--- src/rtl/pipeline_hazard_ctrl.sv ---
// pipeline_hazard_ctrl: load-use, branch-flush and memory-wait sequencer with timeout error and stall counter.
module pipeline_hazard_ctrl #(
    parameter int TIMEOUT = 16,
    parameter int CNT_W   = 16
) (
    input  logic             clk_i,
    input  logic             rst_i,
    input  logic [4:0]       IDRs1_i,
    input  logic [4:0]       IDRs2_i,
    input  logic             IDUsesRs2_i,
    input  logic             IDEXMemRead_i,
    input  logic [4:0]       IDEXRd_i,
    input  logic             BranchTaken_i,
    input  logic             MemAccess_i,
    input  logic             MemReady_i,
    output logic             Hazard_o,
    output logic             PCWrite_o,
    output logic             IFIDWrite_o,
    output logic             IFIDFlush_o,
    output logic             PipeStall_o,
    output logic             Error_o,
    output logic [CNT_W-1:0] StallCnt_o
);
    localparam int WW = $clog2(TIMEOUT + 1);
    typedef enum logic [1:0] {RUN, MEM_WAIT, ERROR} state_t;
    state_t state, next_state;
    logic [WW-1:0] wait_cnt;
    logic mem_stall, load_use, wait_last, freeze, bubble;
    assign mem_stall = MemAccess_i & ~MemReady_i;
    assign load_use  = IDEXMemRead_i & (IDEXRd_i != 5'd0) &
                       ((IDEXRd_i == IDRs1_i) | (IDUsesRs2_i & (IDEXRd_i == IDRs2_i)));
    assign wait_last = wait_cnt == WW'(TIMEOUT - 1);
    always_ff @(posedge clk_i) begin
        state <= rst_i ? RUN : next_state;
        if (rst_i || (state == RUN))
            wait_cnt <= '0;
        else if ((state == MEM_WAIT) && !MemReady_i)
            wait_cnt <= wait_cnt + WW'(1);
        if (rst_i)
            Error_o <= 1'b0;
        else if (next_state == ERROR)
            Error_o <= 1'b1;
        if (rst_i)
            StallCnt_o <= '0;
        else if (!PCWrite_o && (StallCnt_o != '1))
            StallCnt_o <= StallCnt_o + CNT_W'(1);
    end
    always_comb begin
        next_state = (state == RUN)      ? (mem_stall ? MEM_WAIT : RUN) :
                     (state == MEM_WAIT) ? (MemReady_i ? RUN : (wait_last ? ERROR : MEM_WAIT)) :
                                           ERROR;
    end
    // a freeze always outranks the load-use bubble, which outranks the branch flush
    always_comb begin
        freeze = !rst_i & (((state == RUN) & mem_stall) |
                           ((state == MEM_WAIT) & ~MemReady_i) |
                           (state == ERROR));
        bubble      = !rst_i & !freeze & load_use;
        Hazard_o    = bubble;
        PCWrite_o   = !(freeze | bubble);
        IFIDWrite_o = !(freeze | bubble);
        IFIDFlush_o = !rst_i & !freeze & !load_use & BranchTaken_i;
        PipeStall_o = freeze;
    end
endmodule
--- config.mk ---
export PLATFORM = asap7
export DESIGN_NAME = pipeline_hazard_ctrl
export DESIGN_NICKNAME = d
export VERILOG_FILES = /design/src/rtl/pipeline_hazard_ctrl.sv
export SDC_FILE = /design/constraint.sdc
export NUM_CORES = 1
export LEC_CHECK = 0
export BUFFER_PORTS_ARGS = -buffer_cell BUFx2_ASAP7_75t_R
export CAP_MARGIN = 20
export CORE_ASPECT_RATIO = 0.6
export CORE_MARGIN = 3
export CORE_UTILIZATION = 45
export CORNER = TC
export CTS_BUF_LIST = BUFx8_ASAP7_75t_R
export DETAILED_ROUTE_END_ITERATION = 10
export PLACE_DENSITY_LB_ADDON = 0.12
export SYNTH_ARGS = -nofsm -noshare
export SYNTH_HDL_FRONTEND = slang
export SYNTH_SLANG_ARGS = --single-unit
--- constraint.sdc ---
# times in ps, capacitances in fF
create_clock -name clk_i -period 430 [get_ports clk_i]
set_clock_uncertainty 15 [all_clocks]
set_input_delay 129 -clock clk_i [delete_from_list [all_inputs] [get_ports clk_i]]
set_output_delay 129 -clock clk_i [all_outputs]
set_load 1 [all_outputs]
; ---- Word level (Yosys, flattened, before mapping)
; Cells that the tools add are included.
[word_totals]
ram_bits = 0
latch_bits = 0
output_inout_bits = 22
memories = 0
romBits = 0
register_bits = 24
[op_classes]
mux = 5
div_mod_pow = 0
n_eq_ne = 7
n_lt_le_gt_ge = 0
n_addsub = 2
n_reduce_logical = 10
n_mul = 0
shift = 0
n_bitwise = 16
[ops]
columns = cell, count
row1 = "adder 16 x 1 -> 16 bit, second input constant", 1
row2 = "inequality test 16 bit, second input constant", 1
row3 = AND 1 bit, 11
row4 = equality test 5 bit, 2
row5 = two-way mux 2 bit, 4
row6 = "adder 5 x 1 -> 5 bit, second input constant", 1
row7 = "equality test 5 x 4 -> 1 bit, second input constant", 1
row8 = logical NOT 1 bit, 5
row9 = nonzero test 5 bit, 1
row10 = "equality test 2 bit, second input constant", 2
row11 = OR 1 bit, 4
row12 = "equality test 2 x 1 -> 1 bit, second input constant", 1
row13 = logical AND 1 bit, 2
row14 = logical NOT 2 bit, 1
row15 = logical OR 1 bit, 1
row16 = two-way mux 1 bit, 1
row17 = inverter 1 bit, 1

; ---- Logic depth before layout (Yosys ltp)
; Gate-level depths: netlist of run 1.
[logic_depth]
ltp_word = 11
mapped_depth = 8
mapped_depth_nobuf = 7

; ---- Worst setup path after synthesis of run 1
; OpenSTA, ideal clock, no wires.
[synth_path]
path_kind = in2out
startpoint = in IDEXRd_i[0]
endpoint = out PCWrite_o
t_arrival_ps = 299.8
stages = 7
n_path_buf = 2
t_required_ps = 286.0
path_slack_ps = -13.8
path_cell_list = XNOR2x2 -> AND5x1 -> AO31x2 -> OA21x2 -> BUFx6f -> INVx2 -> BUFx2
[synth_between]
elab_chain_cells = 7
word_cells_on_any_way = 10
classes_between = eq/ne: 2 / bitwise: 6 / reduce/logical: 2
[synth_lines]
columns = element, line_no
row1 = "start, declared", 12  ; input logic [4:0] IDEXRd_i,
row2 = equality test 5 bit, 31  ; ((IDEXRd_i == IDRs1_i) | (IDUsesRs2_i & (IDEXRd_i == IDRs2_i)));
row3 = AND 1 bit, 31
row4 = OR 1 bit, 31
row5 = AND 1 bit (*), 30  ; assign load_use = IDEXMemRead_i & (IDEXRd_i != 5'd0) &
row6 = AND 1 bit (*), 58  ; bubble = !rst_i & !freeze & load_use;
row7 = OR 1 bit (*), --
row8 = logical NOT 1 bit (*), --
row9 = "end, declared", 17  ; output logic PCWrite_o,
; Mark *: on every way between the ends. The rest lies on a longest branch, timed or not.

; ---- Worst setup path in the final report of run 1
[layout_path]
startpoint = in IDRs1_i[0]
endpoint = out PCWrite_o
[layout_between]
elab_chain_cells = 6
[layout_lines]
columns = element, line_no
row1 = "start, declared", 8  ; input logic [4:0] IDRs1_i,
row2 = equality test 5 bit, 31
row3 = OR 1 bit, 31
row4 = AND 1 bit, 30
row5 = AND 1 bit, 58
row6 = OR 1 bit, 60  ; PCWrite_o = !(freeze | bubble);
row7 = logical NOT 1 bit, 60
; No other way between the ends.

==> run_results.csv, run 1 <==
group,metric,value,unit
pwr,p_leak,26.6,nW
timing,relSlewSlack,77.6,%
pwr,irDropWorstVdd,2450,µV
floorplanning,die_height,11.4,µm
routing,initialDrtViolationCount,21,
synthesis,syn-cell-area,21.8,µm²
synthesis,yosys.cell_types.count,33,
layout,post_route_insts_no_fill,261,
routing,route.detailed.drc,0,
grt,grt_pass1_wl,816,µm
timing,setup_viol_count_final,4,
pwr,clock_power_share,34.6,%
layout,final_layout_size_suffix_gt1_share,43.9,%
floorplanning,floorplan.die_area,171,µm²
timing,worst_slack,-13.8,ps
run,max_cap_violations,0,
routing,detailroute.via_count,1689,
routing,drt_pass1_iterations,3,
clock_network,clkTransAtPathRegs,17,ps
floorplanning,initial_utilization,47.7,%
routing,ant_nets,0,
timing,fmax,2250,MHz
layout,filler_cell_count,257,
pwr,seqPwrFrac,49.1,%
run_status,violations,"setup timing",
pwr,power.switching_fraction,23.2,%
timing,count_of_final_max_slew_check_failures,0,
floorplanning,std_cell_rows,19,
layout,layout-area-overhead-vs-synth,27.2,%
timing,period_needed,444,ps
routing,postRouteWirelength,524,µm
layout,layout.nets,246,
clock_network,later_pin_clock_latency_in_the_skew_report,46,ps
floorplanning,num_io_pins,44,
clock_network,cts-htree-levels,1,
placed_design,buffer_ports.inserted,43,
synthesis,synth_nets,197,
layout,finalCoreUtilization,60.6,%
critical_path,timing.critical_path.from_type,"input port",
clock_network,cts.root.buffer_cell,"BUFx8_ASAP7_75t_R",
timing,worst_slew_pin_slew,71.6,ps
critical_path,timing.setup.critical_path_class,"in -> out",
routing,detail_route.wl_per_cell,2.01,µm
critical_path,cp_data_required_time,286,ps
clock_network,clock_sinks,24,
run_status,status,"finished with violations",
timing,final_hold_viol_count,0,
grt,pin_count_of_the_biggest_net_entering_global_routing,25,
grt,grt.total_usage,3.74,%
synthesis,yosys_register_bits,24,
pwr,cell_internal_pwr,0.105,mW
placed_design,placed_cells_incl_taps,257,
synthesis,ys_seq_area_share,32.1,%
placed_design,place_congestion,0.526,
timing,fin_crit_sh,103,%
pwr,pwr_cell_area,4930,mW/mm²
floorplanning,die_w,15.0,µm
pwr,power.switching,0.0318,mW
synthesis,syn-instance-count,175,
grt,grt_overflow,0,
clock_network,clockBufferDepth,2,
clock_network,tritoncts_clock_tree,"built",
clock_network,cts_hold_buf,0,
critical_path,crit_path_end_kind,"primary output",
synthesis,syn_avg_cell_area,0.125,µm²
timing,rsz_0062_raised_after_global_routing,"yes",
critical_path,timing.critical_path.fanout_max,3,
clock_network,numCtsBuffers,3,
timing,tns,-44.8,ps
placed_design,post-dp-hpwl,443,µm
pwr,pwr-share-comb,16.4,%
layout,antenna-diode-count,0,
worst_hold_path,hold_class,"reg -> reg",
critical_path,worst_ep_arrival_time,300,ps
routing,post_drt_via_cell_ratio,6.47,
synthesis,synth_warnings,1,
grt,number_of_global_route_vias_before_repair,1630,
floorplanning,core_area,45.7,µm²
-- power by group through the flow --
stage	Clock, mW	Sequential [mW]	Combinational (mW)
3_3_place_gp	0	0.0695	0.0196
5_1_grt	0.0492	0.0671	0.0235
4_1_cts	0.0478	0.0672	0.0225
2_1_floorplan	0	0.0695	0.0136
6_report	0.0473	0.0671	0.0224
3_5_place_dp	0	0.0696	0.0198
-- logic make-up (layout without fill, tap and decap cells) --
| group | Yosys count | after routing | share of synthesized area, % |
|---|---|---|---|
| DFF | 24 | 24 | 32.1 |
| xor gates and xnor gates | 11 | 11 | 8.09 |
| and+or+nand+nor | 67 | 67 | 30.3 |
| buffers and inverters | 34 | 82 | 8.83 |
| AOI/OAI and AO/OA | 39 | 39 | 20.7 |
-- routing by layer --
| layer | part of all wire, % | routed length, µm | vias up | global-route usage [%] |
|---|---|---|---|---|
| M7 | 0 | 0 | - | 0 |
| M6 | 0 | 0 | 0 | 0 |
| M2 | 37 | 196 | 880 | 7.50 |
| M3 | 40 | 209 | 95 | 6.38 |
| M5 | 5.5 | 29 | 0 | 1.31 |
| M1 | - | - | 693 | - |
| M4 | 17 | 88 | 21 | 3.23 |
-- through the flow --
step	hold WS [ps]	setup slack (ps)	total power, mW	cell area [µm²]
3_3_place_gp	50.1	-24.6	0.0891	26.1
3_5_place_dp	50.5	-24.6	0.0893	26.1
6_report	50.9	-13.8	0.137	27.7
5_1_grt	53.6	-17.6	0.140	27.7
2_1_floorplan	49.8	-8.79	0.0831	21.9
4_1_cts	50.7	-14.0	0.138	27.7
-- critical path, stage by stage --
cell and delay [ps]:
BUFx12f_ASAP7_75t_R 13, XNOR2x2_ASAP7_75t_R 27, AND5x1_ASAP7_75t_R 42, AO31x2_ASAP7_75t_R 30
OA21x2_ASAP7_75t_R 30, INVx5_ASAP7_75t_R 10, BUFx6f_ASAP7_75t_R 17
-- layout make-up --
class	instances	area, µm²	share of cell area, %
inverters	26	1.20	4.31
multi-input cells	117	12.9	46.4
clock inverters	1	0.0729	0.263
well taps	38	1.11	4.00
clock buffers	3	0.525	1.89
repair buffers	52	4.94	17.8
flip-flops and latches	24	7.00	25.2
-- cell usage after synthesis --
master / n / area [µm²]
INVx1_ASAP7_75t_R: 25 / 1.09
DFFHQNx1_ASAP7_75t_R: 24 / 7.00
AO21x1_ASAP7_75t_R: 16 / 1.40
AND3x1_ASAP7_75t_R: 12 / 1.05
NAND2x1_ASAP7_75t_R: 11 / 0.962
NOR2x1_ASAP7_75t_R: 10 / 0.875
XNOR2x2_ASAP7_75t_R: 9 / 1.44
AND2x2_ASAP7_75t_R: 7 / 0.612
OR3x1_ASAP7_75t_R: 7 / 0.612
OA211x2_ASAP7_75t_R: 6 / 0.700
OA21x2_ASAP7_75t_R: 6 / 0.612
BUFx2_ASAP7_75t_R: 5 / 0.365
AND4x1_ASAP7_75t_R: 3 / 0.306
AOI211x1_ASAP7_75t_R: 3 / 0.525
OR4x1_ASAP7_75t_R: 3 / 0.306
AND4x2_ASAP7_75t_R: 2 / 0.233
AND5x1_ASAP7_75t_R: 2 / 0.233
AO31x2_ASAP7_75t_R: 2 / 0.467
AOI21x1_ASAP7_75t_R: 2 / 0.233
BUFx6f_ASAP7_75t_R: 2 / 0.292
NOR3x1_ASAP7_75t_R: 2 / 0.321
OAI21x1_ASAP7_75t_R: 2 / 0.233
OR4x2_ASAP7_75t_R: 2 / 0.233
OR5x1_ASAP7_75t_R: 2 / 0.233
XOR2x2_ASAP7_75t_R: 2 / 0.321
AO32x1_ASAP7_75t_R: 1 / 0.117
BUFx4f_ASAP7_75t_R: 1 / 0.117
INVx2_ASAP7_75t_R: 1 / 0.0583
NOR2x2_ASAP7_75t_R: 1 / 0.146
NOR3x2_ASAP7_75t_R: 1 / 0.292
OA31x2_ASAP7_75t_R: 1 / 0.219
OR2x2_ASAP7_75t_R: 1 / 0.0875
OR3x2_ASAP7_75t_R: 1 / 0.102
-- cells in the final DEF (no fill, tap or decap), types with 2 or more instances in the layout --
master / count
AND5x1_ASAP7_75t_R: 2
AOI21x1_ASAP7_75t_R: 2
XNOR2x2_ASAP7_75t_R: 9
BUFx3_ASAP7_75t_R: 12
OAI21x1_ASAP7_75t_R: 2
BUFx2_ASAP7_75t_R: 29
BUFx8_ASAP7_75t_R: 3
AO31x2_ASAP7_75t_R: 2
OA21x2_ASAP7_75t_R: 6
OR4x2_ASAP7_75t_R: 2
OR3x1_ASAP7_75t_R: 7
XOR2x2_ASAP7_75t_R: 2
AOI211x1_ASAP7_75t_R: 3
OA211x2_ASAP7_75t_R: 6
AO21x1_ASAP7_75t_R: 16
DFFHQNx1_ASAP7_75t_R: 24
OR4x1_ASAP7_75t_R: 3
NAND2x1_ASAP7_75t_R: 11
OR5x1_ASAP7_75t_R: 2
AND2x2_ASAP7_75t_R: 7
BUFx6f_ASAP7_75t_R: 7
AND4x2_ASAP7_75t_R: 2
AND4x1_ASAP7_75t_R: 3
NOR3x1_ASAP7_75t_R: 2
NOR2x1_ASAP7_75t_R: 10
BUFx4f_ASAP7_75t_R: 2
BUFx12f_ASAP7_75t_R: 2
AND3x1_ASAP7_75t_R: 12
INVx1_ASAP7_75t_R: 25
-- worst paths after layout --
check | from | to | slack, ps | cells past startpoint
min | Error_o | Error_o | 51 | 2
max reg2reg | state[0] | StallCnt_o[7] | 100 | 7
min reg2reg | Error_o | Error_o | 51 | 2
max | IDRs1_i[0] | PCWrite_o | -14 | 7
-- what timing repair did --
action	in CTS	in global routing
pin swaps	12	3
setup endpoints to repair	4	4
setup buffers	0	0
gates resized for setup	33	1
-- sequential cells by signal, indices dropped and copies added (netlist names) --
register,count
Error_o,1
StallCnt_o,16
state,2
wait_cnt,5
Power figures use the tool's default switching activity.
==> run 2: changes to the inputs <==
--- a/config.mk
+++ b/config.mk
@@ -7,7 +7,7 @@
 export LEC_CHECK = 0
 export BUFFER_PORTS_ARGS = -buffer_cell BUFx2_ASAP7_75t_R
 export CAP_MARGIN = 20
-export CORE_ASPECT_RATIO = 0.6
+export CORE_ASPECT_RATIO = 0.75
 export CORE_MARGIN = 3
 export CORE_UTILIZATION = 45
 export CORNER = TC
==> run_results.csv, run 2 (same netlist as run 1, synthesis figures left out) <==
group,metric,value,unit
clock_network,cts-htree-levels,1,
timing,hold_ws,51.2,ps
clock_network,clockBufferDepth,2,
critical_path,cp_data_required_time,286,ps
critical_path,path_common_cell,"BUFx6f_ASAP7_75t_R",
run,max_cap_violations,0,
clock_network,later_pin_clock_latency_in_the_skew_report,47,ps
critical_path,max_stage_delay,40,ps
pwr,report.power.total,0.139,mW
floorplanning,floorplan.die_area,169,µm²
timing,setup_viol_count_final,4,
layout,layout.nets,248,
layout,antenna-diode-count,0,
timing,rsz_0062_raised_after_global_routing,"yes",
worst_hold_path,whs_path_depth,2,
floorplanning,initial_utilization,48.1,%
timing,fin_crit_sh,104,%
clock_network,numCtsBuffers,3,
routing,ant_nets,0,
worst_hold_path,timing.hold.worst.start,"Error_o",
placed_design,post-dp-hpwl,446,µm
clock_network,tritoncts_clock_tree,"built",
layout,biggestRegsByFlops,"StallCnt_o: 16 flops, wait_cnt: 5 flops, state: 2 flops",
routing,route.detailed.drc,0,
critical_path,timing.critical_path.fanout_max,3,
grt,grt_overflow,0,
placed_design,dpl_cell_area,26.3,µm²
floorplanning,die_w,14.0,µm
floorplanning,std_cell_rows,21,
pwr,irDropWorstVdd,2090,µV
layout,post_route_insts_no_fill,267,
floorplanning,num_io_pins,44,
floorplanning,core_area,45.3,µm²
run_status,status,"finished with violations",
placed_design,place_congestion,0.500,
clock_network,clock_sinks,24,
timing,worst_slack,-16.2,ps
critical_path,setup.reg_to_reg.worst_slack,96,ps
placed_design,placed_cells_incl_taps,261,
critical_path,regToRegStartpoint,"state[0]",
routing,post_drt_via_cell_ratio,6.45,
floorplanning,die_height,12.0,µm
layout,registers.top_by_ff_count,"StallCnt_o",
critical_path,startpoint,"IDEXRd_i[4]",
timing,fmax,2240,MHz
clock_network,cts_hold_buf,0,
routing,detailroute.via_count,1721,
critical_path,worstPathCellList,"BUFx6f > XNOR2x2 > AND5x2 > AO31x2 > OA21x2 > INVx5 > BUFx6f",
worst_hold_path,hold_class,"reg -> reg",
clock_network,cts.root.buffer_cell,"BUFx8_ASAP7_75t_R",
run_status,violations,"setup timing",
pwr,pwr_cell_area,4890,mW/mm²
layout,layout_commonest_cell,"BUFx2_ASAP7_75t_R",
placed_design,pre_cts_slack,-26.8,ps
grt,grt.total_usage,3.86,%
layout,largest_register_ff_count,16,
layout,finalCoreUtilization,62.6,%
timing,period_needed,446,ps
grt,pin_count_of_the_biggest_net_entering_global_routing,25,
grt,grt_pass1_wl,839,µm
timing,count_of_final_max_slew_check_failures,0,
critical_path,crit_path_end_kind,"primary output",
pwr,p_leak,27.3,nW
layout,leading_cell_types_in_the_layout_fill_and_taps_excluded,"28 x BUFx2_ASAP7_75t_R, 24 x DFFHQNx1_ASAP7_75t_R, 24 x INVx1_ASAP7_75t_R",
critical_path,timing.setup.critical_path_class,"in -> out",
timing,final_hold_viol_count,0,
critical_path,reg2regPathDepth,7,
placed_design,buffer_ports.inserted,43,
layout,layout-area-overhead-vs-synth,30.1,%
clock_network,clkTransAtPathRegs,18,ps
timing,tns,-56.2,ps
critical_path,master_of_the_slowest_instance_on_the_critical_path,"AND5x2_ASAP7_75t_R",
worst_hold_path,min_delay_worst_endpoint,"Error_o",
layout,final_layout_size_suffix_gt1_share,45.3,%
critical_path,regToRegEndpoint,"StallCnt_o[13]",
routing,postRouteWirelength,549,µm
grt,number_of_global_route_vias_before_repair,1645,
timing,relSlewSlack,75.8,%
timing,worst_slew_pin_slew,77.3,ps
routing,detail_route.wl_per_cell,2.06,µm
routing,drt_pass1_iterations,4,
critical_path,worst_ep_arrival_time,302,ps
layout,final_cell_area,28.4,µm²
critical_path,timing.critical_path.from_type,"input port",
routing,initialDrtViolationCount,44,
-- run 2: cell count changes in the layout (fill, tap and decap cells not counted) --
cell	before	now
AND5x1_ASAP7_75t_R	2	1
AND5x2_ASAP7_75t_R	0	1
BUFx2_ASAP7_75t_R	29	28
BUFx4f_ASAP7_75t_R	2	3
BUFx6f_ASAP7_75t_R	7	9
INVx1_ASAP7_75t_R	25	24
INVx2_ASAP7_75t_R	0	1
-- run 2: worst max-delay path, delay by kind of cell --
| family | cells | cell delay (ps) |
|---|---|---|
| AOI/OAI and AO/OA | 2 | 62 |
| xor gates and xnor gates | 1 | 28 |
| and+or+nand+nor | 1 | 40 |
| buffers and inverters | 3 | 41 |
-- run 2: worst max path at each step --
stage	endpoint	slack, ps
2_1_floorplan	PCWrite_o	-9
3_3_place_gp	PCWrite_o	-26
3_5_place_dp	IFIDWrite_o	-27
4_1_cts	PCWrite_o	-17
5_1_grt	PCWrite_o	-20
6_report	IFIDWrite_o	-16
-- run 2: what timing repair did --
item,CTS,global route
resized for setup,30,9
setup buffers,0,2
endpoints found under the setup margin,5,5
pin swaps,11,7
-- run 2: cell type report --
type                            instances  area, µm²
Clock buffer                            3      0.525
Clock inverter                          1     0.0729
Fill cell                             262       17.0
Inverter                               26       1.21
Multi-Input combinational cell        117       13.0
Sequential cell                        24       7.00
Tap cell                               42       1.22
Timing Repair Buffer                   54       5.28
-- run 2: power breakdown --
| group | switching [mW] | total [mW] | internal (mW) |
|---|---|---|---|
| sequential | 0.000563 | 0.0671 | 0.0666 |
| clock | 0.0226 | 0.0474 | 0.0248 |
| combinational | 0.00956 | 0.0241 | 0.0146 |
-- run 2: routing by layer --
layer	wire (µm)	GRT usage (%)
M2	214	8.03
M3	245	6.84
M4	58	2.46
M5	30	1.66
M6	0	0
M7	0	0
